--- config.mk ---
export PLATFORM = asap7
export DESIGN_NAME = xor_stream_checksum
export DESIGN_NICKNAME = d
export VERILOG_FILES = /design/src/rtl/xor_stream_checksum_pkg.sv /design/src/rtl/xor_stream_checksum_fold_step.sv /design/src/rtl/xor_stream_checksum.sv
export SDC_FILE = /design/constraint.sdc
export NUM_CORES = 1
export LEC_CHECK = 0
export BUFFER_PORTS_ARGS = -buffer_cell BUFx2_ASAP7_75t_R
export CORE_MARGIN = 0.5
export CORE_UTILIZATION = 57
export CORNER = BC
export DETAILED_ROUTE_END_ITERATION = 10
export PLACE_DENSITY = 0.86
export SYNTH_ARGS = -nofsm -noshare
export SYNTH_HDL_FRONTEND = slang
export SYNTH_HIERARCHICAL = 1
export SYNTH_MINIMUM_KEEP_SIZE = 0
export SYNTH_SLANG_ARGS = --single-unit
export TNS_END_PERCENT = 5
--- constraint.sdc ---
# times in ps, capacitances in fF
create_clock -name clk -period 330 [get_ports clk]
set_clock_uncertainty 15 [all_clocks]
set_input_delay 33 -clock clk [delete_from_list [all_inputs] [get_ports clk]]
set_output_delay 33 -clock clk [all_outputs]
set_load 2 [all_outputs]
--- src/rtl/xor_stream_checksum_pkg.sv ---
// Shared definitions for the XOR stream checksum engine: FSM state
// encodings and fold-mode codes.
package xor_stream_checksum_pkg;

  typedef enum logic [1:0] {
    IDLE  = 2'd0,
    ACCUM = 2'd1,
    HOLD  = 2'd2
  } state_e;

  localparam logic MODE_XOR    = 1'b0;
  localparam logic MODE_ROTXOR = 1'b1;

endpackage : xor_stream_checksum_pkg

--- src/rtl/xor_stream_checksum_fold_step.sv ---
// One combinational fold step of the checksum: either plain XOR of the
// beat into the accumulator, or rotate the accumulator left by one bit
// and then XOR the beat in.
module xor_fold_step
  import xor_stream_checksum_pkg::*;
#(
  parameter int N = 16
) (
  input  logic [N-1:0] acc,
  input  logic [N-1:0] data,
  input  logic         mode,
  output logic [N-1:0] next_acc
);

  logic [N-1:0] acc_rot;

  // Rotate-left-by-one view of the accumulator.
  assign acc_rot = {acc[N-2:0], acc[N-1]};

  // Select the fold flavour for this beat.
  always_comb begin
    next_acc = acc ^ data;
    if (mode == MODE_ROTXOR) begin
      next_acc = acc_rot ^ data;
    end
  end

endmodule : xor_fold_step

--- src/rtl/xor_stream_checksum.sv ---
// Streaming XOR checksum engine. Folds N-bit beats of a packet into an
// accumulator and emits one checksum word, beat count and saturation flag
// per packet.
//
// Handshakes: a transfer happens on a rising edge where valid && ready.
// The producer holds valid (and its payload) until that edge; ready never
// depends combinationally on valid. in_ready is a pure function of state,
// out_valid is a pure function of state, and out_sum/out_count/out_ovf are
// registers that stay stable while out_valid is high.
module xor_stream_checksum
  import xor_stream_checksum_pkg::*;
#(
  parameter int N  = 16,
  parameter int CW = 8
) (
  input  logic          clk,
  input  logic          rst_n,
  input  logic          in_valid,
  output logic          in_ready,
  input  logic [N-1:0]  in_data,
  input  logic          in_last,
  input  logic          mode,
  output logic          out_valid,
  input  logic          out_ready,
  output logic [N-1:0]  out_sum,
  output logic [CW-1:0] out_count,
  output logic          out_ovf,
  output logic [1:0]    dbg_state
);

  localparam logic [CW-1:0] CNT_MAX = {CW{1'b1}};

  state_e        state_q, state_d;
  logic [N-1:0]  acc_q;
  logic [N-1:0]  fold_acc;
  logic [N-1:0]  next_acc;
  logic          fold_mode;
  logic          mode_q;
  logic [CW-1:0] cnt_q, cnt_d;
  logic          ovf_q, ovf_d;
  logic          accept;
  logic          fire_out;

  assign in_ready  = (state_q != HOLD);
  assign out_valid = (state_q == HOLD);
  assign accept    = in_valid && in_ready;
  assign fire_out  = out_valid && out_ready;
  assign dbg_state = state_q;

  // The first beat of a packet folds into a zero accumulator with the live
  // mode input; later beats use the accumulator and the latched mode.
  assign fold_acc  = (state_q == IDLE) ? '0 : acc_q;
  assign fold_mode = (state_q == IDLE) ? mode : mode_q;

  xor_fold_step #(
    .N(N)
  ) u_fold (
    .acc      (fold_acc),
    .data     (in_data),
    .mode     (fold_mode),
    .next_acc (next_acc)
  );

  // Saturating beat counter and sticky overflow flag for the next beat.
  always_comb begin
    cnt_d = cnt_q;
    ovf_d = ovf_q;
    if (state_q == IDLE) begin
      cnt_d = CW'(1);
      ovf_d = 1'b0;
    end else if (cnt_q == CNT_MAX) begin
      cnt_d = cnt_q;
      ovf_d = 1'b1;
    end else begin
      cnt_d = cnt_q + CW'(1);
    end
  end

  // Next-state logic for the IDLE -> ACCUM -> HOLD packet cycle.
  always_comb begin
    state_d = state_q;
    case (state_q)
      IDLE: begin
        if (accept) begin
          state_d = in_last ? HOLD : ACCUM;
        end
      end
      ACCUM: begin
        if (accept && in_last) begin
          state_d = HOLD;
        end
      end
      HOLD: begin
        if (fire_out) begin
          state_d = IDLE;
        end
      end
      default: state_d = IDLE;
    endcase
  end

  // State register.
  always_ff @(posedge clk or negedge rst_n) begin
    if (!rst_n) begin
      state_q <= IDLE;
    end else begin
      state_q <= state_d;
    end
  end

  // Accumulator, counter, latched mode and overflow flag.
  always_ff @(posedge clk or negedge rst_n) begin
    if (!rst_n) begin
      acc_q  <= '0;
      cnt_q  <= '0;
      mode_q <= MODE_XOR;
      ovf_q  <= 1'b0;
    end else if (accept) begin
      acc_q <= next_acc;
      cnt_q <= cnt_d;
      ovf_q <= ovf_d;
      if (state_q == IDLE) begin
        mode_q <= mode;
      end
    end else if (fire_out) begin
      ovf_q <= 1'b0;
    end
  end

  // Result registers, loaded on the last beat and held until the next one.
  always_ff @(posedge clk or negedge rst_n) begin
    if (!rst_n) begin
      out_sum   <= '0;
      out_count <= '0;
      out_ovf   <= 1'b0;
    end else if (accept && in_last) begin
      out_sum   <= next_acc;
      out_count <= cnt_d;
      out_ovf   <= ovf_d;
    end
  end

endmodule : xor_stream_checksum

==> results of run 1 <==
-- state kept, by name, indices dropped and copies added, names as in the netlist --
name       flops
cnt_q          8
dbg_state      2
mode_q         1
out_ovf        1
out_sum       16
ovf_q          1
out_count      8
acc_q         16
-- layer usage --
metal	global-route usage	vias up
M7	0	-
M6	0	0
M5	0.0300	0
M4	0.0235	33
M3	0.200	239
M2	0.271	1575
M1	-	1127
-- final cells by class --
| type | instances | area share |
|---|---|---|
| multi-input cells | 199 | 0.385 |
| well taps | 62 | 0.0355 |
| clock buffers | 8 | 0.0114 |
| repair buffers | 67 | 0.0965 |
| tie cells | 53 | 0.0455 |
| flip-flops and latches | 53 | 0.394 |
| inverters | 35 | 0.0315 |
-- cell families (layout without fill, tap and decap cells) --
group	Yosys count	in the layout
AO/OA/AOI/OAI	85	85
XOR/XNOR	17	17
buffers and inverters	51	110
flip-flops	53	53
other	1	53
AND/OR/NAND/NOR	97	97
-- critical path: cells and delay by family (launching register included) --
kind / cells / cell delay (ps)
AOI/OAI and AO/OA: 3 / 86
DFF: 1 / 57
and+or+nand+nor: 2 / 44
buffers and inverters: 1 / 26
xor gates and xnor gates: 1 / 25
-- cell usage in the layout (no fill, tap or decap), types with 8 or more instances in the layout --
cell	n
BUFx2	73
DFFASRHQNx1	53
AO21x1	60
XOR2x1	11
OA21x2	8
TIEHIx1	53
NOR2x1	39
INVx1	32
AND2x2	37
-- metrics by stage --
step	utilization	power (mW)	hold slack (ps)
final	0.709	0.825	2.33
after global routing	0.709	0.854	1.25
after CTS	0.709	0.827	3.14
after detailed placement	0.686	0.722	24.3
after global placement	0.686	0.717	24.1
after floorplan	-	0.661	1.10
-- path summary, 6_finish.rpt --
kind / endpoint / startpoint / slack (ps)
max in group asynchronous: cnt_q[1]$_DFFE_PN0P_ / rst_n / 258
worst max register to register: acc_q[15]$_DFFE_PN0P_ / dbg_state[1]$_DFFE_PN0P_ / 56
worst max-delay path: acc_q[15]$_DFFE_PN0P_ / dbg_state[1]$_DFFE_PN0P_ / 56
worst min register to register: out_count[1]$_DFFE_PN0P_ / out_count[1]$_DFFE_PN0P_ / 25
min in group asynchronous: dbg_state[1]$_DFFE_PN0P_ / rst_n / 8
worst min-delay path: out_sum[1]$_DFFE_PN0P_ / in_data[1] / 2
-- cell usage after synthesis --
| library cell | instances | share of area |
|---|---|---|
| BUFx3 | 4 | 0.0082 |
| AO32x1 | 4 | 0.011 |
| OA211x2 | 2 | 0.0054 |
| TIEHIx1 | 1 | 0.0010 |
| XOR2x1 | 11 | 0.045 |
| OR4x1 | 6 | 0.014 |
| BUFx2 | 7 | 0.012 |
| AND2x2 | 37 | 0.075 |
| INVx1 | 32 | 0.033 |
| DFFASRHQNx1 | 53 | 0.47 |
| XOR2x2 | 6 | 0.022 |
| NOR2x1 | 39 | 0.079 |
| OAI21x1 | 3 | 0.0082 |
| BUFx6f | 4 | 0.014 |
| AND3x1 | 2 | 0.0041 |
| INVx4 | 1 | 0.0020 |
| NAND2x1 | 4 | 0.0082 |
| OR5x1 | 1 | 0.0027 |
| AOI21x1 | 4 | 0.011 |
| AO22x1 | 2 | 0.0061 |
| OAI22x1 | 2 | 0.0068 |
| AO21x1 | 60 | 0.12 |
| OA21x2 | 8 | 0.019 |
| OR2x2 | 3 | 0.0061 |
| OR3x1 | 5 | 0.010 |
| BUFx4f | 1 | 0.0027 |
| INVx2 | 2 | 0.0027 |
-- power by group through the flow --
stage	sequential (mW)	clock, mW	combinational [mW]
2_1_floorplan	0.335	0	0.326
6_report	0.337	0.105	0.383
3_5_place_dp	0.343	0	0.379
5_1_grt	0.341	0.111	0.402
3_3_place_gp	0.343	0	0.374
4_1_cts	0.337	0.106	0.384
==> metrics.txt, run 1 <==
DR WL/cell 1.56 um; Starting Density 0.597; layout net count 436; critical path class flop to flop; largest family of logic cells by synthesized area simple AND/OR/NAND/NOR gates; width of the die 9.68 um; Mapped Cells 304; CTS tree built; Worst VDD drop 4250 uV; Sw Ratio 0.364; Compound-Gate Fraction of Synth Area 0.190; Pre-Repair DR Iteration Count 4; # rows 31; latest clock arrival within the worst-skew pair 42 ps; Max Slew Vio Count 0; Net Switching 0.301 mW; clk root buf BUFx2; Clock Sink Count 53; simple-gate portion of the synthesized area 0.200; die area 93.6 um2; M2 Wirelength 273 um; worst path cell trace AND2x2 > NOR2x1 > AO21x1 > INVx4 > AO21x1 > XOR2x2 > AO21x1; area occupied by multi-input gates 19.6 um2; max-cap viol count 0; cts hold-fix bufs 15; Slew headroom 0.457; fmax 3.66 GHz; antenna cell count 0; Worst Hold Class primary input to flop; Post-Layout Cell Count 477; Antenna Nets Post-Route 0; FF+latch count, synth 53; Reg clk slew, reported paths 34 ps; final period utilization 0.829; synth unique cells 27; most used cell, CP AO21x1; RSZ-0062 raised after global routing false; Inst Count DP 454; FILL cells 409; Worst EP required 343 ps; Ports 51; Core Box Area 71.9 um2; Worst setup SP type flop; internal power 0.525 mW; WL final 744 um; status completed; gr ovfl total 0; Mapped Area 42.9 um2; clock buffer depth 2; M3 WL post-DR 352 um; max incr delay on CP 57 ps; Final Worst Setup Slack 56.5 ps; Vias 2,974; CTS HTree Levels 2; largest net degree at the start of global routing 54; adder-cell share of the synthesized area 0; placed wire-length estimate 511 um; Gate power share 0.464; PD cells 16,200 nW/um2; Worst EP arrival 287 ps; Static Leakage 24.5 nW; FF-to-FF path depth 7; TNS Setup 0 ps; via/cell ratio 6.23; post-placement cell area 49.3 um2; Syn Area/Cell 0.141 um2; crit end category flop; Hold Path Stages 3; IO Port Bufs 50; pre-CTS setup slack 65.1 ps; number of global-route vias before repair 2,764; yosys warns 33; post-cts resize count 0; final setup fails 0; top sig layer M5; gr usage total 0.106; Clk pwr share 0.127; Synth-to-Final Area Change 18.7%; power share of the sequential group 0.409; setup repair bufs after CTS 0; GPL Wtd Cong 0.544; XOR/XNOR Fraction of Synth Area 0.0673; final instance area 50.9 um2; Num CTS Buffers 5; Tightest Pin Transition 174 ps; critical path's slowest cell DFFASRHQNx1; share of layout cells above drive strength 1 0.323; M4 routed WL 89 um; sequential area share after synthesis 0.468; Storage cell area 20.1 um2; Hold Vio Cnt, Final 0; worst-path maximum fanout 18; drc violations 0; Final min period 274 ps; first-pass GRT wire length 1240 um; DRT iter0 DRCs 63; Die Y-Extent 9.68 um
(Power assumes the default switching activity.)
==> run 2, diff against run 1 <==
==> constraint.sdc (replaced) <==
# times in ps, capacitances in fF
create_clock -name clk -period 260 [get_ports clk]
set_clock_uncertainty 15 [all_clocks]
set_input_delay 26 -clock clk [delete_from_list [all_inputs] [get_ports clk]]
set_output_delay 26 -clock clk [all_outputs]
set_load 2 [all_outputs]
==> metrics.txt, run 2 (synthesized netlist as in run 1, its figures left out) <==
clock buffer depth 2 (unchanged); Clock Sink Count 53 (unchanged); status completed; GPL Wtd Cong 0.546 (+0.48%); DRT iter0 DRCs 62 (-1.6%); cell family with most CP delay flip-flops; Antenna Nets Post-Route 0 (unchanged); Inst Count DP 457 (+0.66%); Die Y-Extent 9.68 um (unchanged); post-placement cell area 49.6 um2 (+0.65%); first-pass GRT wire length 1250 um (+0.56%); fmax 4.06 GHz (+11%); clk root buf BUFx2; final period utilization 0.946 (+0.118); gr ovfl total 0 (unchanged); Pre-Repair DR Iteration Count 3 (-1); die area 93.6 um2 (unchanged); critical path's slowest cell DFFASRHQNx1; Worst EP arrival 261 ps (-26 ps); Min Hold Slack 0.277 ps (-2.06 ps); RSZ-0062 raised after global routing false; layout net count 455 (+4.4%); FF-to-FF path depth 8 (+1); drc violations 0 (unchanged); Final Worst Setup Slack 13.9 ps (-42.5 ps); IO Port Bufs 50 (unchanged); placed wire-length estimate 520 um (+1.8%); final core utilization 0.731 (+0.0219); Largest regs acc_q: 16 flops, out_sum: 16 flops; final instance area 52.5 um2 (+3.1%); CTS HTree Levels 2 (unchanged); Max Slew Vio Count 0 (unchanged); critical path class flop to flop; largest net degree at the start of global routing 54 (unchanged); Sw Ratio 0.362 (-0.00265); Post-Layout Cell Count 495 (+3.8%); Gate power share 0.463 (about the same); Static Leakage 25.6 nW (+4.5%); width of the die 9.68 um (unchanged); most common cell after layout, fill and taps aside BUFx2; final setup fails 0 (unchanged); most used cell, CP AO21x1; worst-path maximum fanout 18 (unchanged); Reg clk slew, reported paths 32 ps (-2 ps); DR WL/cell 1.54 um (-1.6%); # rows 31 (unchanged); Core Box Area 71.9 um2 (unchanged); internal power 0.688 mW (+31%); crit end category flop; antenna cell count 0 (unchanged); worst path cell trace AND2x2 > NOR2x1 > AO21x1 > BUFx3 > INVx4 > AO21x1 > XOR2x2 > AO21x1; latest clock arrival within the worst-skew pair 42 ps (about the same); commonest cells after routing, fill and taps aside BUFx2 (86), AO21x1 (60), DFFASRHQNx1 (53), TIEHIx1 (53), NOR2x1 (39); PD cells 20,500 nW/um2 (+27%); Clk pwr share 0.141 (+0.014); Tightest Pin Transition 172 ps (-1.63 ps); Overall Power 1.08 mW (+31%); max-cap viol count 0 (unchanged); TNS Setup 0 ps (unchanged); Synth-to-Final Area Change 22.3%; Worst Hold Class primary input to asynchronous set/reset pin; Worst VDD drop 4440 uV (+4.3%); pre-CTS setup slack 22.2 ps (-42.9 ps); via/cell ratio 6.19 (-0.69%); Slew headroom 0.462 (+0.00509); Num CTS Buffers 5 (unchanged); WL final 760 um (+2.2%); Worst EP required 275 ps (-68 ps); Worst path depth 8 (+1); CTS tree built; power share of the sequential group 0.397 (-0.012); gr usage total 0.108 (+0.00208); share of layout cells above drive strength 1 0.351 (+0.0281); Final min period 246 ps (-27.5 ps); Ports 51 (unchanged); Worst setup SP type flop; max incr delay on CP 56 ps (about the same); worst path buffer plus inverter count 2 (+1); Starting Density 0.597 (unchanged); Net Switching 0.390 mW (+30%); Hold Vio Cnt, Final 0 (unchanged); Vias 3,065 (+3.1%); number of global-route vias before repair 2,802 (+1.4%)
-- run 2: power by group through the flow --
stage / clock [mW] / combinational (mW) / sequential [mW]
floorplan: 0 / 0.413 / 0.425
global placement: 0 / 0.482 / 0.433
detailed placement: 0 / 0.488 / 0.434
CTS: 0.152 / 0.499 / 0.427
global route: 0.159 / 0.521 / 0.431
finish: 0.151 / 0.499 / 0.427
-- run 2: timing repair --
action                    in CTS  in global routing
hold endpoints to repair      35                  2
setup buffers                  0                  0
gates resized for setup        0                  0
hold buffers                  30                  1
-- run 2: final cells by class --
class,count,area (um2)
multi-input combinational,199,19.6
tie,53,2.32
clock buffer,6,0.598
inverter,35,1.60
tap,62,1.81
timing repair buffer,86,6.40
sequential,53,20.1
fill,371,19.3
clock inverter,1,0.0729
-- run 2: worst register-to-register path: stages, from the launching register on --
cell and delay (ps):
DFFASRHQNx1 56, AND2x2 31, NOR2x1 11, AO21x1 17
BUFx3 23, INVx4 21, AO21x1 21, XOR2x2 26
AO21x1 13
-- run 2: layer usage --
metal	track usage	vias up	wire, um	share of wire
M7	0	-	0	0
M6	0	0	0	0
M5	0.0319	0	25	0.033
M4	0.0239	31	84	0.11
M3	0.207	221	360	0.47
M2	0.271	1644	289	0.38
M1	-	1169	-	-
-- run 2: worst paths after layout --
check	start	endpoint	slack, ps
max	dbg_state[1]$_DFFE_PN0P_	out_sum[14]$_DFFE_PN0P_	14
min in group clk	in_valid	dbg_state[0]$_DFFE_PN0P_	3
min	rst_n	cnt_q[6]$_DFFE_PN0P_	0.3
max reg2reg	dbg_state[1]$_DFFE_PN0P_	out_sum[14]$_DFFE_PN0P_	14
min reg2reg	out_count[1]$_DFFE_PN0P_	out_count[1]$_DFFE_PN0P_	25
max in group asynchronous	rst_n	out_sum[10]$_DFFE_PN0P_	199
==> run 3, diff against run 2 <==
--- a/config.mk
+++ b/config.mk
@@ -7,10 +7,10 @@
 export LEC_CHECK = 0
 export BUFFER_PORTS_ARGS = -buffer_cell BUFx2_ASAP7_75t_R
 export CORE_MARGIN = 0.5
-export CORE_UTILIZATION = 57
+export CORE_UTILIZATION = 50
 export CORNER = BC
 export DETAILED_ROUTE_END_ITERATION = 10
-export PLACE_DENSITY = 0.86
+export PLACE_DENSITY = 0.78
 export SYNTH_ARGS = -nofsm -noshare
 export SYNTH_HDL_FRONTEND = slang
 export SYNTH_HIERARCHICAL = 1
==> metrics.txt, run 3 (synthesized netlist as in run 1, its figures left out) <==
status complete, but fails checks; failing checks negative hold slack; layout net count 454 (-0.22%); Synth-to-Final Area Change 22.7%; Core Box Area 84.3 um2 (+17%); Starting Density 0.509 (-0.0879); die area 105 um2 (+13%); Slew headroom 0.467 (+0.00510); number of global-route vias before repair 2,777 (-0.89%); fmax 4.26 GHz (+4.9%); Antenna Nets Post-Route 0 (unchanged); setup repair bufs after CTS 0 (unchanged); FILL cells 446 (+20%); clk root buf BUFx2; Storage cell area 20.1 um2 (unchanged); Static Leakage 25.5 nW (about the same); RSZ-0062 raised after global routing false; Worst EP arrival 248 ps (-13 ps); cell family with most CP delay compound AO/OA/AOI/OAI gates; Die Y-Extent 10.3 um (+6.1%); clock buffer depth 2 (unchanged); DRT iter0 DRCs 94 (+52%); final period utilization 0.902 (-0.0440); GPL Wtd Cong 0.529 (-3.1%); width of the die 10.3 um (+6.1%); TNS Setup 0 ps (unchanged); largest net degree at the start of global routing 54 (unchanged); Max Slew Vio Count 0 (unchanged); Pre-Repair DR Iteration Count 3 (unchanged); gr usage total 0.0888 (-0.0192); Worst EP required 274 ps (-2 ps); first-pass GRT wire length 1260 um (+0.72%); final setup fails 0 (unchanged); worst path buffer plus inverter count 1 (-1); drc violations 0 (unchanged); max-cap viol count 0 (unchanged); latest clock arrival within the worst-skew pair 44 ps (about the same); share of layout cells above drive strength 1 0.353 (+0.00231); Worst Hold Class primary input to asynchronous set/reset pin; Vias 2,981 (-2.7%); DR WL/cell 1.49 um (-2.9%); PD cells 20,300 nW/um2 (-1.1%); Worst VDD drop 4950 uV (+12%); most common cell after layout, fill and taps aside BUFx2; most used cell, CP AO21x1; area occupied by multi-input gates 19.6 um2 (about the same); worst path cell trace AND2x2 > NOR2x1 > AO21x2 > INVx4 > AO21x1 > XOR2x2 > AO21x1; Tightest Pin Transition 171 ps (-1.63 ps); max incr delay on CP 57 ps (about the same); Clock Sink Count 53 (unchanged); IO Port Bufs 50 (unchanged); Final min period 235 ps (-11.4 ps); placed wire-length estimate 516 um (-0.69%); critical path class flop to flop; commonest cells after routing, fill and taps aside BUFx2 (86), AO21x1 (59), DFFASRHQNx1 (53), TIEHIx1 (53), NOR2x1 (39); critical path's slowest cell DFFASRHQNx1; gr ovfl total 0 (unchanged); Min Hold Slack -4.36 ps (-4.64 ps); Hold Vio Cnt, Final 8 (+8); CTS HTree Levels 2 (unchanged); # rows 34 (+9.7%); Reg clk slew, reported paths 36 ps (+4 ps); via/cell ratio 5.95 (-3.9%); WL final 747 um (-1.7%); Largest regs acc_q: 16 flops, out_sum: 16 flops; Num CTS Buffers 5 (unchanged); CTS tree built; crit end category flop; worst-path maximum fanout 18 (unchanged); final core utilization 0.625 (-0.106); antenna cell count 0 (unchanged); Worst setup SP type flop; Ports 51 (unchanged)
-- run 3: worst paths after layout --
| check | from | end | slack [ps] | cells past startpoint |
|---|---|---|---|---|
| worst max register to register | dbg_state[1]$_DFFE_PN0P_ | out_sum[14]$_DFFE_PN0P_ | 25 | 7 |
| worst max-delay path | dbg_state[1]$_DFFE_PN0P_ | out_sum[14]$_DFFE_PN0P_ | 25 | 7 |
| min in group clk | in_data[13] | out_sum[13]$_DFFE_PN0P_ | 3 | 4 |
| max in group asynchronous | rst_n | out_count[7]$_DFFE_PN0P_ | 198 | 1 |
| worst min-delay path | rst_n | out_sum[8]$_DFFE_PN0P_ | -4 | 1 |
| worst min register to register | out_count[1]$_DFFE_PN0P_ | out_count[1]$_DFFE_PN0P_ | 25 | 1 |
-- run 3: what timing repair did --
item	4_1_cts	5_1_grt
endpoints found under the hold margin	35	0
gates resized for setup	0	1
endpoints found under the setup margin	0	12
hold buffers	30	0
-- run 3: worst register-to-register path: stages (launching register included) --
cell	delay [ps]
DFFASRHQNx1	57
AND2x2	24
NOR2x1	9
AO21x2	36
INVx4	23
AO21x1	20
XOR2x2	25
AO21x1	13
-- run 3: layer usage --
metal / track usage / vias to the layer above / share of wire / wire, um
M7: 0 / - / 0 / 0
M6: 0 / 0 / 0 / 0
M5: 0.0206 / 0 / 0.023 / 17
M4: 0.0206 / 30 / 0.092 / 69
M3: 0.178 / 184 / 0.48 / 359
M2: 0.217 / 1601 / 0.40 / 300
M1: - / 1166 / - / -
-- run 3: final cells by class --
type,instances,share of cell area
Tap cell,68,0.0377
Sequential cell,53,0.382
Timing Repair Buffer,85,0.120
Clock buffer,7,0.0116
Clock inverter,1,0.00138
Tie cell,53,0.0440
Multi-Input combinational cell,199,0.373
Inverter,35,0.0305
-- run 3: metrics by stage --
| step | hold WS [ps] | worst slack (ps) | power (mW) | std cells | area [um2] |
|---|---|---|---|---|---|
| finish | -4.36 | 25.4 | 1.07 | 501 | 52.6 |
| global route | 0.140 | 19.5 | 1.10 | 501 | 52.6 |
| CTS | 1.09 | 0.335 | 1.07 | 501 | 52.6 |
| detailed placement | 19.8 | 7.28 | 0.920 | 463 | 49.8 |
| global placement | 19.6 | 12.3 | 0.914 | 463 | 49.8 |
| floorplan | -5.90 | 14.7 | 0.838 | 356 | 45.2 |
-- run 3: where the power goes --
part / internal (mW) / total [mW] / switching [mW]
clock network: 0.0509 / 0.146 / 0.0949
logic: 0.262 / 0.496 / 0.234
registers: 0.370 / 0.426 / 0.0564
